## config.mk

```make
export PLATFORM = asap7
export DESIGN_NAME = multi_voice_song_reader
export DESIGN_NICKNAME = d
export VERILOG_FILES = /design/src/rtl/song_pkg.sv /design/src/rtl/beat_counter.sv /design/src/rtl/multi_voice_song_reader.sv
export SDC_FILE = /design/constraint.sdc
export NUM_CORES = 1
export LEC_CHECK = 0
export ABC_AREA = 1
export BUFFER_PORTS_ARGS = -buffer_cell BUFx2_ASAP7_75t_R
export CAP_MARGIN = 20
export CORE_MARGIN = 1
export CORE_UTILIZATION = 35
export CORNER = TC
export CTS_BUF_LIST = BUFx4_ASAP7_75t_R BUFx8_ASAP7_75t_R BUFx16f_ASAP7_75t_R
export DETAILED_ROUTE_END_ITERATION = 8
export HOLD_SLACK_MARGIN = 3.0
export PLACE_DENSITY = 0.68
export SLEW_MARGIN = 10
export SYNTH_ARGS = -nofsm -noshare
export SYNTH_HDL_FRONTEND = slang
export SYNTH_SLANG_ARGS = --single-unit
```

## constraint.sdc

```tcl
# times in ps, capacitances in fF
create_clock -name clk -period 840 [get_ports clk]
set_input_delay 168 -clock clk [delete_from_list [all_inputs] [get_ports clk]]
set_output_delay 168 -clock clk [all_outputs]
set_load 1 [all_outputs]
```

## src/rtl/song_pkg.sv

```systemverilog
// song_pkg: shared FSM state encoding and song entry field layout
package song_pkg;
  typedef enum logic [3:0] {
    S_IDLE, S_FETCH, S_WAIT_ROM, S_DECODE, S_DISPATCH, S_WAIT_BEATS, S_NEXT, S_END, S_DONE
  } state_t;
  localparam int VOICE_LSB = 0;
  localparam int VOICE_W = 2;
  localparam int DUR_LSB = 3;
  localparam logic [15:0] END_MARKER = '0;
endpackage

```

## src/rtl/beat_counter.sv

```systemverilog
// beat_counter: counts beat strobes while enabled and flags when the count reaches duration
module beat_counter #(
  parameter int DUR_W = 6
) (
  input  logic             clk,
  input  logic             reset_n,
  input  logic             clear,
  input  logic             enable,
  input  logic             beat,
  input  logic [DUR_W-1:0] duration,
  output logic             match
);
  logic [DUR_W-1:0] count;
  // count held at zero outside a rest; a beat that lands on the match cycle is discarded by the clear
  always_ff @(posedge clk) begin
    if (!reset_n || clear) count <= '0;
    else if (enable && beat) count <= count + 1'b1;
  end
  assign match = count == duration;
endmodule

```

## src/rtl/multi_voice_song_reader.sv

```systemverilog
// multi_voice_song_reader: walks song ROM entries, dispatching notes to voices and timing rests
module multi_voice_song_reader
  import song_pkg::*;
#(
  parameter int SONG_BITS = 2,
  parameter int ADDR_BITS = 7,
  parameter int NUM_VOICES = 3,
  parameter int NOTE_W = 6,
  parameter int DUR_W = 6,
  localparam int ENTRY_W = 1 + NOTE_W + DUR_W + 3
) (
  input  logic                           clk,
  input  logic                           reset_n,
  input  logic                           play,
  input  logic                           loop_en,
  input  logic [SONG_BITS-1:0]           song,
  input  logic                           beat,
  input  logic [NUM_VOICES-1:0]          voice_ready,
  output logic [SONG_BITS+ADDR_BITS-1:0] rom_addr,
  input  logic [ENTRY_W-1:0]             rom_data,
  output logic [NOTE_W-1:0]              note,
  output logic [DUR_W-1:0]               duration,
  output logic [NUM_VOICES-1:0]          new_note,
  output logic                           song_done,
  output logic                           busy
);
  localparam int NOTE_LSB = DUR_LSB + DUR_W;
  localparam logic [ADDR_BITS-1:0] LAST = '1;
  state_t state;
  logic [SONG_BITS-1:0] song_q;
  logic [ADDR_BITS-1:0] index;
  logic [ENTRY_W-1:0] entry;
  logic [VOICE_W-1:0] voice;
  logic [NUM_VOICES-1:0] voice_sel;
  logic match, switch_song;
  assign voice = entry[VOICE_LSB +: VOICE_W];
  assign voice_sel = NUM_VOICES'(1) << voice;
  assign note = entry[NOTE_LSB +: NOTE_W];
  assign duration = entry[DUR_LSB +: DUR_W];
  assign busy = !(state inside {S_IDLE, S_DONE});
  assign switch_song = busy && play && song != song_q;
  assign new_note = (state == S_DISPATCH && play && !switch_song) ? voice_sel & voice_ready : '0;
  assign song_done = state == S_END && play && !switch_song;
  beat_counter #(.DUR_W(DUR_W)) u_beats (
    .clk(clk),
    .reset_n(reset_n),
    .clear(state != S_WAIT_BEATS),
    .enable(play),
    .beat(beat),
    .duration(duration),
    .match(match)
  );
  // sequencer: rom_addr is loaded on entry to FETCH so the ROM word lands during WAIT_ROM
  always_ff @(posedge clk) begin
    if (!reset_n) begin
      state <= S_IDLE;
      song_q <= '0;
      index <= '0;
      rom_addr <= '0;
      entry <= '0;
    end else if (switch_song || (state == S_IDLE && play)) begin
      song_q <= song;
      index <= '0;
      rom_addr <= {song, {ADDR_BITS{1'b0}}};
      state <= S_FETCH;
    end else if (state == S_DONE) begin
      if (!play) state <= S_IDLE;
    end else if (play) begin
      case (state)
        S_FETCH: state <= S_WAIT_ROM;
        S_WAIT_ROM: begin
          entry <= rom_data;
          state <= S_DECODE;
        end
        S_DECODE: state <= entry == ENTRY_W'(END_MARKER) ? S_END :
                           entry[ENTRY_W-1] ? S_WAIT_BEATS :
                           32'(voice) < NUM_VOICES ? S_DISPATCH : S_NEXT;
        S_DISPATCH: if (|new_note) state <= S_NEXT;
        S_WAIT_BEATS: if (match) state <= S_NEXT;
        S_NEXT: begin
          if (index == LAST) state <= S_END;
          else begin
            index <= index + 1'b1;
            rom_addr <= {song_q, index + 1'b1};
            state <= S_FETCH;
          end
        end
        S_END: begin
          index <= '0;
          if (loop_en) begin
            rom_addr <= {song_q, {ADDR_BITS{1'b0}}};
            state <= S_FETCH;
          end else state <= S_DONE;
        end
        default: state <= S_IDLE;
      endcase
    end
  end
endmodule

```

# ---- Yosys cells after proc, flatten, opt, wreduce, memory -nomap -nowiden
# Index checks and enable logic that the tools add are counted.
dict set report word_totals {
  register_bits 44
  latch_bits 0
  ramBits 0
  rom_bits 0
  input_bits 26
  out_inout_bits 26
  word_cells 89
  mem_count 0
}
dict set report classes {
  n_addsub 2
  mul 0
  div 0
  n_lt_le_gt_ge 1
  eq_ne 23
  n_shift 1
  mux 21
  bitwise_logic 4
  reduce_logical 29
}
# op n
set op_table {}
lappend op_table {{$mux 9} 5}
lappend op_table {{$pmux 4 s7} 1}
lappend op_table {{$mux 4} 6}
lappend op_table {{$pmux 9 s2} 1}
lappend op_table {{$eq 4x3->1 const B} 4}
lappend op_table {{$logic_not 16->1} 1}
lappend op_table {{$reduce_and 4->1} 4}
lappend op_table {{$pmux 7 s2} 1}
lappend op_table {{$reduce_and 5->1} 2}
lappend op_table {{$ne 3x3->1 const B} 3}
lappend op_table {{$eq 4x2->1 const B} 2}
lappend op_table {{$logic_and 1x1->1} 8}
lappend op_table {{$ne 2x2->1 const B} 4}
lappend op_table {{$reduce_bool 2->1} 4}
lappend op_table {{$add 7x1->7 const B} 1}
lappend op_table {{$eq 7x7->1 const B} 1}
lappend op_table {{$mux 7} 1}
lappend op_table {{$add 6x1->6 const B} 1}
lappend op_table {{$eq 6x6->1} 1}
lappend op_table {{$mux 2} 3}
lappend op_table {{$mux 3} 2}
lappend op_table {{$reduce_bool 3->1} 2}
lappend op_table {{$eq 4x1->1 const B} 1}
lappend op_table {{$eq 4x4->1 const B} 1}
lappend op_table {{16 further kinds} 21}

# ---- Longest topological paths before layout
# Gate-level depths: netlist (run 1).
dict set report depth {
  depth_word 14
  mapped_depth 11
  mapped_depth_nobuf 10
}

# ---- Hierarchy
# Synthesis (run 1) repeated with hierarchy kept, for this count alone.
dict set report unflattened {
  hier_cells 345
  area_unflattened_um2 42.136
}
# module instances cells_per_inst area_per_inst_um2 seq_area_each_um2
set by_module_without_submodules {}
lappend by_module_without_submodules {multi_voice_song_reader 1 298 35.823 11.081}
lappend by_module_without_submodules {beat_counter 1 47 6.313 1.750}

# ---- Least setup slack after synthesis (run 1)
# No wires, ideal clock.
dict set report synth_timing {
  path_kind {input-to-output}
  startpoint {input play}
  endpoint {output new_note[0]}
  arrival_time_ps 277.4
  required_time_ps 672.0
  slack_ps 394.6
  path_stages 5
  path_buffers 1
  cell_sequence {BUFx3 NAND3x1 NOR2x1 OAI21x1 NOR2x1}
}
dict set report synth_between {
  elab_chain_len 5
}
# item line_no
set synth_rtl {}
lappend synth_rtl {{start: declaration} multi_voice_song_reader.sv:14} ;# input logic play,
lappend synth_rtl {{$logic_and 1x1->1 (2 in series)} multi_voice_song_reader.sv:41} ;# assign switch_song = busy && play && song != song_q;
lappend synth_rtl {{$logic_not 1->1} multi_voice_song_reader.sv:42} ;# assign new_note = (state == S_DISPATCH && play && !switch_song) ? voice_sel & voice_ready : '0;
lappend synth_rtl {{$logic_and 1x1->1 *} multi_voice_song_reader.sv:42}
lappend synth_rtl {{$mux 3 *} multi_voice_song_reader.sv:42}
lappend synth_rtl {{end: declaration} multi_voice_song_reader.sv:23} ;# output logic [NUM_VOICES-1:0] new_note,
# Every way passes the cells marked *; elsewhere a longest branch is shown, timed or not.

# ---- Worst setup path in the final report (run 1)
dict set report layout_timing {
  startpoint {input play}
  endpoint {output new_note[1]}
}
# Same word-level chain as after synthesis.

==> metrics.md, run 1 <==
| Metric | Value |
|---|---|
| Buffers added on ports | 51 |
| Root Buffer | BUFx4 |
| Residual DRC count | 0 |
| Clock power frac | 17.9% |
| Final RePlAce weighted congestion | 0.573 |
| Hold Path Sink | entry[10]$_SDFFE_PN0P_ |
| Unique masters post-synth | 26 |
| Cell-by-cell trace of the critical path | BUFx2, NAND3x1, NOR2x1, OAI21x1, NOR2x1, BUFx2 |
| GRT Util Overall | 5.19% |
| Sequential Power Share | 38.7% |
| Max IR drop VDD | 2590 uV |
| Max-Slew Margin vs Limit | 46.2% |
| Sequential area share after synthesis | 32.6% |
| Worst R2R Path Depth | 9 |
| CP max FO | 9 |
| Area grow syn2layout | 12.0% |
| Synthesized netlist cell count | 326 |
| Synth warnings | 1 |
| Post-CTS Setup Inserts | 0 |
| Die width | 12.6 um |
| Global-route wire length before repair | 1120 um |
| PostCTS Resize Cnt | 0 |
| Die H | 12.6 um |
| TritonCTS clock tree | done |
| DRT Wirelength | 656 um |
| Synthesized area per cell | 0.121 sq um |
| Worst slack, placed | 350 ps |
| Yosys reg bits | 44 |
| H-tree levels | 2 |
| M3 routed WL | 312 um |
| Initial drt markers | 38 |
| DRT antenna net count | 0 |
| Final Critical Period | 489 ps |
| Worst-margin pin slew | 172 ps |
| Wire per inst | 1.50 um |
| Reg clk slew, reported paths | 26 ps |
| Skew-Pair Late Insertion Delay | 58 ps |
| Row cnt | 38 |
| FF-to-FF setup slack | 470 ps |
| Share of layout cells above drive strength 1 | 26.2% |
| Critical-path top delay cell | NAND3x1 |
| WS Path Type | in2out |
| Run status | finished, final reports clean |
| Largest net degree at the start of global routing | 33 |
| Inst Count DP | 431 |
| Min Hold Slack | 52.7 ps |
| Core Region | 108 sq um |
| Post-DP HPWL | 538 um |
| Fin. Hold Viols | 0 |
| Final setup margin | 351 ps |
| Max-cap violations | 0 |
| Reg-to-Reg Start | state[0]$_SDFFE_PN0P_ |
| FMAX | 2050 MHz |
| Nets | 388 |
| Initial core utilization | 36.4% |
| Die area | 159 sq um |
| M4 WL | 54 um |
| Hold Path Stages | 1 |
| Static Leakage | 37.9 nW |
| CTS Buf Count | 5 |
| Cell-internal power | 0.129 mW |
| Count of clock tree sinks | 44 |
| M2 Wirelength | 262 um |
| RSZ-0062 raised after global routing | no |
| Setup TNS | 0 ps |
| Slew Viols, Final | 0 |
| Hold Startpoint | entry[10]$_SDFFE_PN0P_ |
| Min-Delay Path Class | reg2reg |
| Crit path largest cell delay | 35 ps |
| Vias in the first global route | 2649 |
| Worst R2R End | entry[4]$_SDFFE_PN0P_ |
| Crit path DAT | 321 ps |
| Via density | 5.85 |
| Comb power frac | 43.4% |
| Sw frac | 41.1% |
| Type of origin of the critical path | primary input |
| First drt pass iteration count | 2 |
| Net load switching power | 0.0903 mW |
| Setup-failing EPs final | 0 |
| Inserted Diodes | 0 |
| Post-Layout Cell Count | 438 |
| Total vias in the final route | 2563 |
| Global route overflow | 0 |
| Top Metal Used | M5 |
| CTS Hold Bufs | 0 |
| Ports | 52 |
| Syn_nets | 352 |
| Period utilization | 58.2% |
| Pwr Density | 4980 nW/um^2 |
| Skew final | 4.08 ps |
| WP data required | 672 ps |
| CTS Buffer Depth | 2 |
| CP Capture Type | output pin |
| Synth Cell Area | 39.3 sq um |
==> placed cells by master (no fill, tap or decap), types with 2 or more instances in the layout <==
cell type / count
NAND3x1: 5
INVx1: 54
NOR2x1: 30
OR2x2: 3
BUFx2: 51
BUFx4: 5
INVx2: 5
NAND2x1: 22
XOR2x2: 6
NAND2x2: 2
OA21x2: 6
OAI22x1: 2
AOI21x1: 40
AND4x1: 3
AND3x1: 12
NOR3x1: 3
XNOR2x2: 7
OAI21x1: 28
AND2x2: 7
AO21x1: 16
OR3x1: 7
DFFHQNx1: 44
==> synth_stat cells <==
cell type | n | area [sq um]
NOR3x1 | 3 | 0.481
INVx3 | 1 | 0.0729
AND3x1 | 12 | 1.05
NAND3x1 | 5 | 0.802
BUFx6f | 6 | 0.875
AOI21x1 | 40 | 4.67
BUFx2 | 13 | 0.948
AOI211x1 | 1 | 0.175
OA21x2 | 6 | 0.612
OAI21x1 | 28 | 3.27
BUFx3 | 3 | 0.262
NAND3x2 | 1 | 0.292
DFFHQNx1 | 44 | 12.8
OR2x2 | 3 | 0.262
NOR2x1 | 30 | 2.62
NAND2x2 | 2 | 0.292
XOR2x2 | 6 | 0.962
INVx2 | 4 | 0.233
AND4x1 | 3 | 0.306
INVx1 | 54 | 2.36
NAND2x1 | 22 | 1.92
XNOR2x2 | 7 | 1.12
AND2x2 | 7 | 0.612
OR3x1 | 7 | 0.612
AO21x1 | 16 | 1.40
OAI22x1 | 2 | 0.292
==> power by group through the flow <==
stage	sequential, mW	clock, mW	combinational, mW
detailed placement	0.0881	0	0.0955
global route	0.0858	0.0418	0.101
global placement	0.0880	0	0.0950
finish	0.0850	0.0393	0.0952
CTS	0.0852	0.0401	0.0958
floorplan	0.0842	0	0.0908
==> area by class of cell <==
class,instances,area [sq um]
flip-flops and latches,44,12.8
multi-input cells,201,21.8
well taps,76,2.22
inverters,59,2.67
fillers,539,64.0
clock inverters,1,0.0583
clock buffers,6,0.831
repair buffers,51,3.72
==> sequential cells by signal, indices dropped and copies added, names as in the netlist <==
register,count
state,4
song_q,2
entry,16
rom_addr,9
index,7
u_beats.count,6
==> per-stage QoR <==
stage / area (sq um) / utilization (%) / total power, mW
3_3_place_gp: 43.2 / 40.0 / 0.183
3_5_place_dp: 43.2 / 40.0 / 0.184
6_report: 44.1 / 40.8 / 0.220
5_1_grt: 44.1 / 40.8 / 0.228
2_1_floorplan: 39.3 / - / 0.175
4_1_cts: 44.1 / 40.8 / 0.221
==> cell families after synthesis <==
family,Yosys count,synth area share [%]
buffers and inverters,81,12.1
DFF,44,32.6
and+or+nand+nor,95,23.5
AOI/OAI and AO/OA,93,26.5
xor gates and xnor gates,13,5.30
==> layer usage <==
metal / vias up / GRT usage [%]
M5: 0 / 1.60
M3: 101 / 10.4
M7: - / 0
M6: 0 / 0
M2: 1338 / 11.0
M4: 28 / 2.32
M1: 1096 / -
==> critical path: cells and delay by family <==
family | cells | cell delay, ps
and+or+nand+nor | 3 | 71
buffers and inverters | 2 | 55
AOI/OAI and AO/OA | 1 | 23
==> worst max path at each step <==
stage | startpoint | endpoint | slack (ps) | cells past startpoint
3_3_place_gp | play | new_note[0] | 354 | 6
5_1_grt | play | new_note[2] | 341 | 6
4_1_cts | play | new_note[1] | 350 | 6
2_1_floorplan | play | new_note[0] | 395 | 5
3_5_place_dp | play | new_note[1] | 350 | 6
6_report | play | new_note[1] | 351 | 6
No activity file was read; power rests on OpenSTA's default activity.
==> run 2, diff against run 1 <==
--- a/config.mk
+++ b/config.mk
@@ -14,7 +14,7 @@
 export CTS_BUF_LIST = BUFx4_ASAP7_75t_R BUFx8_ASAP7_75t_R BUFx16f_ASAP7_75t_R
 export DETAILED_ROUTE_END_ITERATION = 8
 export HOLD_SLACK_MARGIN = 3.0
-export PLACE_DENSITY = 0.68
+export PLACE_DENSITY = 0.7
 export SLEW_MARGIN = 10
 export SYNTH_ARGS = -nofsm -noshare
 export SYNTH_HDL_FRONTEND = slang
==> constraint.sdc (replaced) <==
# times in ps, capacitances in fF
create_clock -name clk -period 400 [get_ports clk]
set_input_delay 80 -clock clk [delete_from_list [all_inputs] [get_ports clk]]
set_output_delay 80 -clock clk [all_outputs]
set_load 1 [all_outputs]
==> metrics.md, run 2 (synthesized netlist as in run 1, its figures left out) <==
| Metric | Value |
|---|---|
| Share of layout cells above drive strength 1 | 27.4% (was 26.2%) |
| Most flops, register | entry (unchanged) |
| FMAX | 2710 MHz |
| Fin. Hold Viols | 0 (unchanged) |
| TritonCTS clock tree | done (unchanged) |
| Period utilization | 92.4% |
| Net load switching power | 0.192 mW (was 0.0903 mW) |
| Run status | finished, final reports clean (unchanged) |
| Count of clock tree sinks | 44 (unchanged) |
| Post-Layout Cell Count | 444 (was 438) |
| Clock power frac | 15.2% (was 17.9%) |
| CTS Hold Bufs | 0 (unchanged) |
| Pwr Density | 10200 nW/um^2 (was 4980 nW/um^2) |
| Largest net degree at the start of global routing | 15 (was 33) |
| Static Leakage | 38.6 nW (was 37.9 nW) |
| Post-CTS Setup Inserts | 0 (unchanged) |
| Max IR drop VDD | 3600 uV (was 2590 uV) |
| DRT Wirelength | 667 um (was 656 um) |
| Fillcell total | 539 (unchanged) |
| Vias in the first global route | 2605 (was 2649) |
| Final Critical Period | 370 ps |
| Worst-margin pin slew | 79.8 ps (was 172 ps) |
| Skew-Pair Late Insertion Delay | 58 ps (about the same) |
| Type of origin of the critical path | flip-flop (was primary input) |
| CP max FO | 5 (was 9) |
| Max-Slew Margin vs Limit | 75.1% (was 46.2%) |
| Sequential Power Share | 38.9% (was 38.7%) |
| Total vias in the final route | 2608 (was 2563) |
| WP data required | 320 ps (was 672 ps) |
| Commonest cells after routing, fill and taps aside | 54 x INVx1, 51 x BUFx2, 44 x DFFHQNx1 (unchanged) |
| Setup-failing EPs final | 0 (unchanged) |
| CTS Buffer Depth | 2 (unchanged) |
| Inst Count DP | 437 (was 431) |
| Sw frac | 42.5% (was 41.1%) |
| Nets | 394 (was 388) |
| Die width | 12.6 um (unchanged) |
| First drt pass iteration count | 2 (unchanged) |
| Global route overflow | 0 (unchanged) |
| Crit path DAT | 290 ps (was 321 ps) |
| Buffers added on ports | 51 (unchanged) |
| Initial drt markers | 56 (was 38) |
| Setup TNS | 0 ps (unchanged) |
| Initial core utilization | 36.4% (unchanged) |
| GRT Util Overall | 5.32% (was 5.19%) |
| Wire per inst | 1.50 um (about the same) |
| FF-to-FF setup slack | 56 ps (was 470 ps) |
| Placed cell areas | 43.8 sq um (was 43.2 sq um) |
| Die H | 12.6 um (unchanged) |
| Largest register FFs | 16 (unchanged) |
| Min Hold Slack | 39.0 ps (was 52.7 ps) |
| Via density | 5.87 (was 5.85) |
| DRT antenna net count | 0 (unchanged) |
| H-tree levels | 2 (unchanged) |
| PostCTS Resize Cnt | 0 (unchanged) |
| Die area | 159 sq um (unchanged) |
| Area grow syn2layout | 12.9% (was 12.0%) |
| Area of the multi-input gates | 21.8 sq um (unchanged) |
| Final RePlAce weighted congestion | 0.582 (was 0.573) |
| Non-Filler Cell Area, Final | 44.4 sq um (was 44.1 sq um) |
| Residual DRC count | 0 (unchanged) |
| Largest regs | entry: 16 flops, rom_addr: 9 flops, index: 7 flops (unchanged) |
| RSZ-0062 raised after global routing | no (unchanged) |
| Slew Viols, Final | 0 (unchanged) |
| Global-route wire length before repair | 1130 um (was 1120 um) |
| Post-DP HPWL | 552 um (was 538 um) |
| Inserted Diodes | 0 (unchanged) |
| Power after layout | 0.452 mW (was 0.220 mW) |
| Skew final | 3.92 ps (was 4.08 ps) |
| Most common cell after layout, fill and taps aside | INVx1 (unchanged) |
| Cell-internal power | 0.260 mW (was 0.129 mW) |
| WS Path Type | reg2out (was in2out) |
| Ports | 52 (unchanged) |
| Max-cap violations | 0 (unchanged) |
| Reg area | 12.8 sq um (unchanged) |
| Row cnt | 38 (unchanged) |
| Min-Delay Path Class | in2reg (was reg2reg) |
| Core Region | 108 sq um (unchanged) |
| CTS Buf Count | 5 (unchanged) |
| Root Buffer | BUFx4 (unchanged) |
| Reg clk slew, reported paths | 27 ps (was 26 ps) |
| CP Capture Type | output pin (unchanged) |
| Comb power frac | 45.9% (was 43.4%) |
[run 2: cell type report]
cell class	count	share of cell area, %
multi-input cells	201	49.0
clock inverters	2	0.328
repair buffers	57	9.68
clock buffers	5	1.15
flip-flops and latches	44	28.9
well taps	76	4.99
inverters	59	6.01
[run 2: critical path, stage by stage, from the launching register on]
cell and delay (ps):
DFFHQNx1 72, INVx2 19, NAND2x1 33, NOR2x1 32, NAND2x1 32, AOI211x1 19, BUFx2 25
[run 2: metal layers]
| layer | vias up | wire length [um] | global-route usage (%) |
|---|---|---|---|
| M7 | - | 0 | 0 |
| M5 | 0 | 23 | 1.60 |
| M6 | 0 | 0 | 0 |
| M3 | 108 | 315 | 10.1 |
| M2 | 1370 | 272 | 12.0 |
| M4 | 22 | 57 | 2.37 |
| M1 | 1108 | - | - |
[run 2: worst paths after layout]
| path | start | end | depth (start not counted) |
|---|---|---|---|
| worst max register to register | state[1]$_SDFFE_PP0P_ | entry[4]$_SDFFE_PN0P_ | 10 |
| worst min-delay path | rom_data[1] | entry[1]$_SDFFE_PN0P_ | 3 |
| worst max-delay path | state[2]$_SDFFE_PP0P_ | song_done | 6 |
| worst min register to register | entry[10]$_SDFFE_PN0P_ | entry[10]$_SDFFE_PN0P_ | 1 |
[run 2: power by group through the flow]
stage	registers (mW)	logic (mW)	clock network, mW
6_report	0.176	0.208	0.0686
5_1_grt	0.177	0.219	0.0735
4_1_cts	0.176	0.209	0.0700
3_5_place_dp	0.182	0.208	0
3_3_place_gp	0.182	0.207	0
2_1_floorplan	0.177	0.191	0
[run 2: per-stage QoR]
| step | util (%) | worst slack [ps] |
|---|---|---|
| global route | 41.1 | 20.6 |
| detailed placement | 40.5 | 39.7 |
| CTS | 41.1 | 31.2 |
| finish | 41.1 | 30.3 |
| global placement | 40.5 | 45.3 |
| floorplan | - | 101 |
==> run 3, diff against run 2 <==
==> constraint.sdc (replaced) <==
# times in ps, capacitances in fF
create_clock -name clk -period 400 [get_ports clk]
set_input_delay 60 -clock clk [delete_from_list [all_inputs] [get_ports clk]]
set_output_delay 60 -clock clk [all_outputs]
set_load 1 [all_outputs]
==> metrics.md, run 3 (synthesized netlist as in run 1, its figures left out) <==
| Metric | Value |
|---|---|
| Min-Delay Path Class | in2reg (unchanged) |
| Max-Slew Margin vs Limit | 66.7% (was 75.1%) |
| Post-CTS Setup Inserts | 0 (unchanged) |
| Residual DRC count | 0 (unchanged) |
| Global route overflow | 0 (unchanged) |
| Setup-failing EPs final | 0 (unchanged) |
| CP max FO | 5 (unchanged) |
| CTS Buf Count | 5 (unchanged) |
| Worst-margin pin slew | 106 ps (was 79.8 ps) |
| Worst R2R Path Depth | 10 (unchanged) |
| Skew final | 4.73 ps (was 3.92 ps) |
| PostCTS Resize Cnt | 0 (unchanged) |
| Wire per inst | 1.49 um (was 1.50 um) |
| CTS Hold Bufs | 0 (unchanged) |
| Worst slack, placed | 69.8 ps (was 39.7 ps) |
| Hold Path Stages | 3 (unchanged) |
| Inst Count DP | 432 (was 437) |
| Row cnt | 38 (unchanged) |
| Total vias in the final route | 2556 (was 2608) |
| Die width | 12.6 um (unchanged) |
| Commonest cells after routing, fill and taps aside | 54 x INVx1, 51 x BUFx2, 44 x DFFHQNx1 (unchanged) |
| Most flops, register | entry (unchanged) |
| Crit path DAT | 294 ps (was 290 ps) |
| Via density | 5.81 (was 5.87) |
| Hold Startpoint | rom_data[1] (unchanged) |
| Sequential Power Share | 39.0% (was 38.9%) |
| Core Region | 108 sq um (unchanged) |
| Reg-to-Reg Start | state[0]$_SDFFE_PN0P_ (was state[1]$_SDFFE_PP0P_) |
| Count of clock tree sinks | 44 (unchanged) |
| Area grow syn2layout | 12.3% (was 12.9%) |
| Reg clk slew, reported paths | 29 ps (was 27 ps) |
| Largest regs | entry: 16 flops, rom_addr: 9 flops, index: 7 flops (unchanged) |
| Max-cap violations | 0 (unchanged) |
| Root Buffer | BUFx4 (unchanged) |
| Type of origin of the critical path | flip-flop (unchanged) |
| DRT antenna net count | 0 (unchanged) |
| Most common cell after layout, fill and taps aside | INVx1 (unchanged) |
| H-tree levels | 2 (unchanged) |
| RSZ-0062 raised after global routing | no (unchanged) |
| Post-Layout Cell Count | 440 (was 444) |
| Largest register FFs | 16 (unchanged) |
| Largest net degree at the start of global routing | 33 (was 15) |
| Period utilization | 88.4% (was 92.4%) |
| Cell-internal power | 0.265 mW (was 0.260 mW) |
| Post-DP HPWL | 539 um (was 552 um) |
| Fin. Hold Viols | 0 (unchanged) |
| Ports | 52 (unchanged) |
| Pwr Density | 10300 nW/um^2 (was 10200 nW/um^2) |
| Hold Path Sink | entry[1]$_SDFFE_PN0P_ (unchanged) |
| Setup TNS | 0 ps (unchanged) |
| Final Critical Period | 354 ps (was 370 ps) |
| Die H | 12.6 um (unchanged) |
| FMAX | 2830 MHz (was 2710 MHz) |
| WS Path Type | reg2out (unchanged) |
| Final RePlAce weighted congestion | 0.574 (was 0.582) |
| TritonCTS clock tree | done (unchanged) |
| Net load switching power | 0.192 mW (about the same) |
| Static Leakage | 38.2 nW (was 38.6 nW) |
| Worst R2R End | entry[6]$_SDFFE_PN0P_ (was entry[4]$_SDFFE_PN0P_) |
| CTS Buffer Depth | 2 (unchanged) |
| Vias in the first global route | 2516 (was 2605) |
| Global-route wire length before repair | 1100 um (was 1130 um) |
| Slew Viols, Final | 0 (unchanged) |
| First drt pass iteration count | 3 (was 2) |
| Buffers added on ports | 51 (unchanged) |
| DRT Wirelength | 654 um (was 667 um) |
| Inserted Diodes | 0 (unchanged) |
| Run status | finished, final reports clean (unchanged) |
| Initial core utilization | 36.4% (unchanged) |
| Nets | 389 (was 394) |
| WP data required | 340 ps (was 320 ps) |
| Share of layout cells above drive strength 1 | 26.6% (was 27.4%) |
| FF-to-FF setup slack | 64 ps (was 56 ps) |
| Comb power frac | 43.6% (was 45.9%) |
| Initial drt markers | 84 (was 56) |
| Final setup margin | 46.3 ps (was 30.3 ps) |
| Clock power frac | 17.4% (was 15.2%) |
| Max IR drop VDD | 4290 uV (was 3600 uV) |
| GRT Util Overall | 5.12% (was 5.32%) |
| Skew-Pair Late Insertion Delay | 59 ps (was 58 ps) |
| CP Capture Type | output pin (unchanged) |
| Die area | 159 sq um (unchanged) |
| Sw frac | 42.0% (was 42.5%) |
-- run 3: how the worst max path moves through the flow --
stage / from / to / slack, ps
2_1_floorplan: state[2]$_SDFFE_PP0P_ / index[5]$_SDFFE_PP0P_ / 112
3_3_place_gp: play / entry[2]$_SDFFE_PN0P_ / 78
3_5_place_dp: state[0]$_SDFFE_PN0P_ / entry[14]$_SDFFE_PN0P_ / 70
4_1_cts: state[2]$_SDFFE_PP0P_ / song_done / 47
5_1_grt: state[2]$_SDFFE_PP0P_ / song_done / 34
6_report: state[2]$_SDFFE_PP0P_ / song_done / 46
-- run 3: metal layers --
layer | global-route usage (%) | wire (um)
M7 | 0 | 0
M6 | 0 | 0
M5 | 1.37 | 21
M4 | 2.61 | 60
M3 | 9.48 | 302
M2 | 11.7 | 269
-- run 3: power by group through the flow --
stage | Combinational [mW] | Sequential (mW) | Clock [mW]
2_1_floorplan | 0.191 | 0.177 | 0
3_3_place_gp | 0.199 | 0.184 | 0
5_1_grt | 0.211 | 0.180 | 0.0842
3_5_place_dp | 0.200 | 0.185 | 0
6_report | 0.199 | 0.178 | 0.0795
4_1_cts | 0.201 | 0.179 | 0.0802
-- run 3: worst max-delay path, stage by stage, from the launching register on --
cell	delay, ps
DFFHQNx1	72
INVx2	19
NAND2x1	33
NOR2x1	33
NAND2x1	33
AOI211x1	20
BUFx2	26
-- run 3: final cells by class --
| cell class | count | area, sq um |
|---|---|---|
| Clock buffer | 6 | 0.685 |
| Clock inverter | 2 | 0.175 |
| Fill cell | 545 | 63.8 |
| Inverter | 59 | 2.67 |
| Multi-Input combinational cell | 201 | 21.8 |
| Sequential cell | 44 | 12.8 |
| Tap cell | 76 | 2.22 |
| Timing Repair Buffer | 52 | 3.86 |
-- run 3: stage by stage --
step	cell area, sq um	power (mW)	hold slack (ps)	util [%]
global placement	43.3	0.383	52.8	40.1
floorplan	39.3	0.368	51.3	-
detailed placement	43.3	0.385	53.6	40.1
finish	44.2	0.457	19.3	40.9
global route	44.2	0.476	18.6	40.9
CTS	44.2	0.460	20.5	40.9
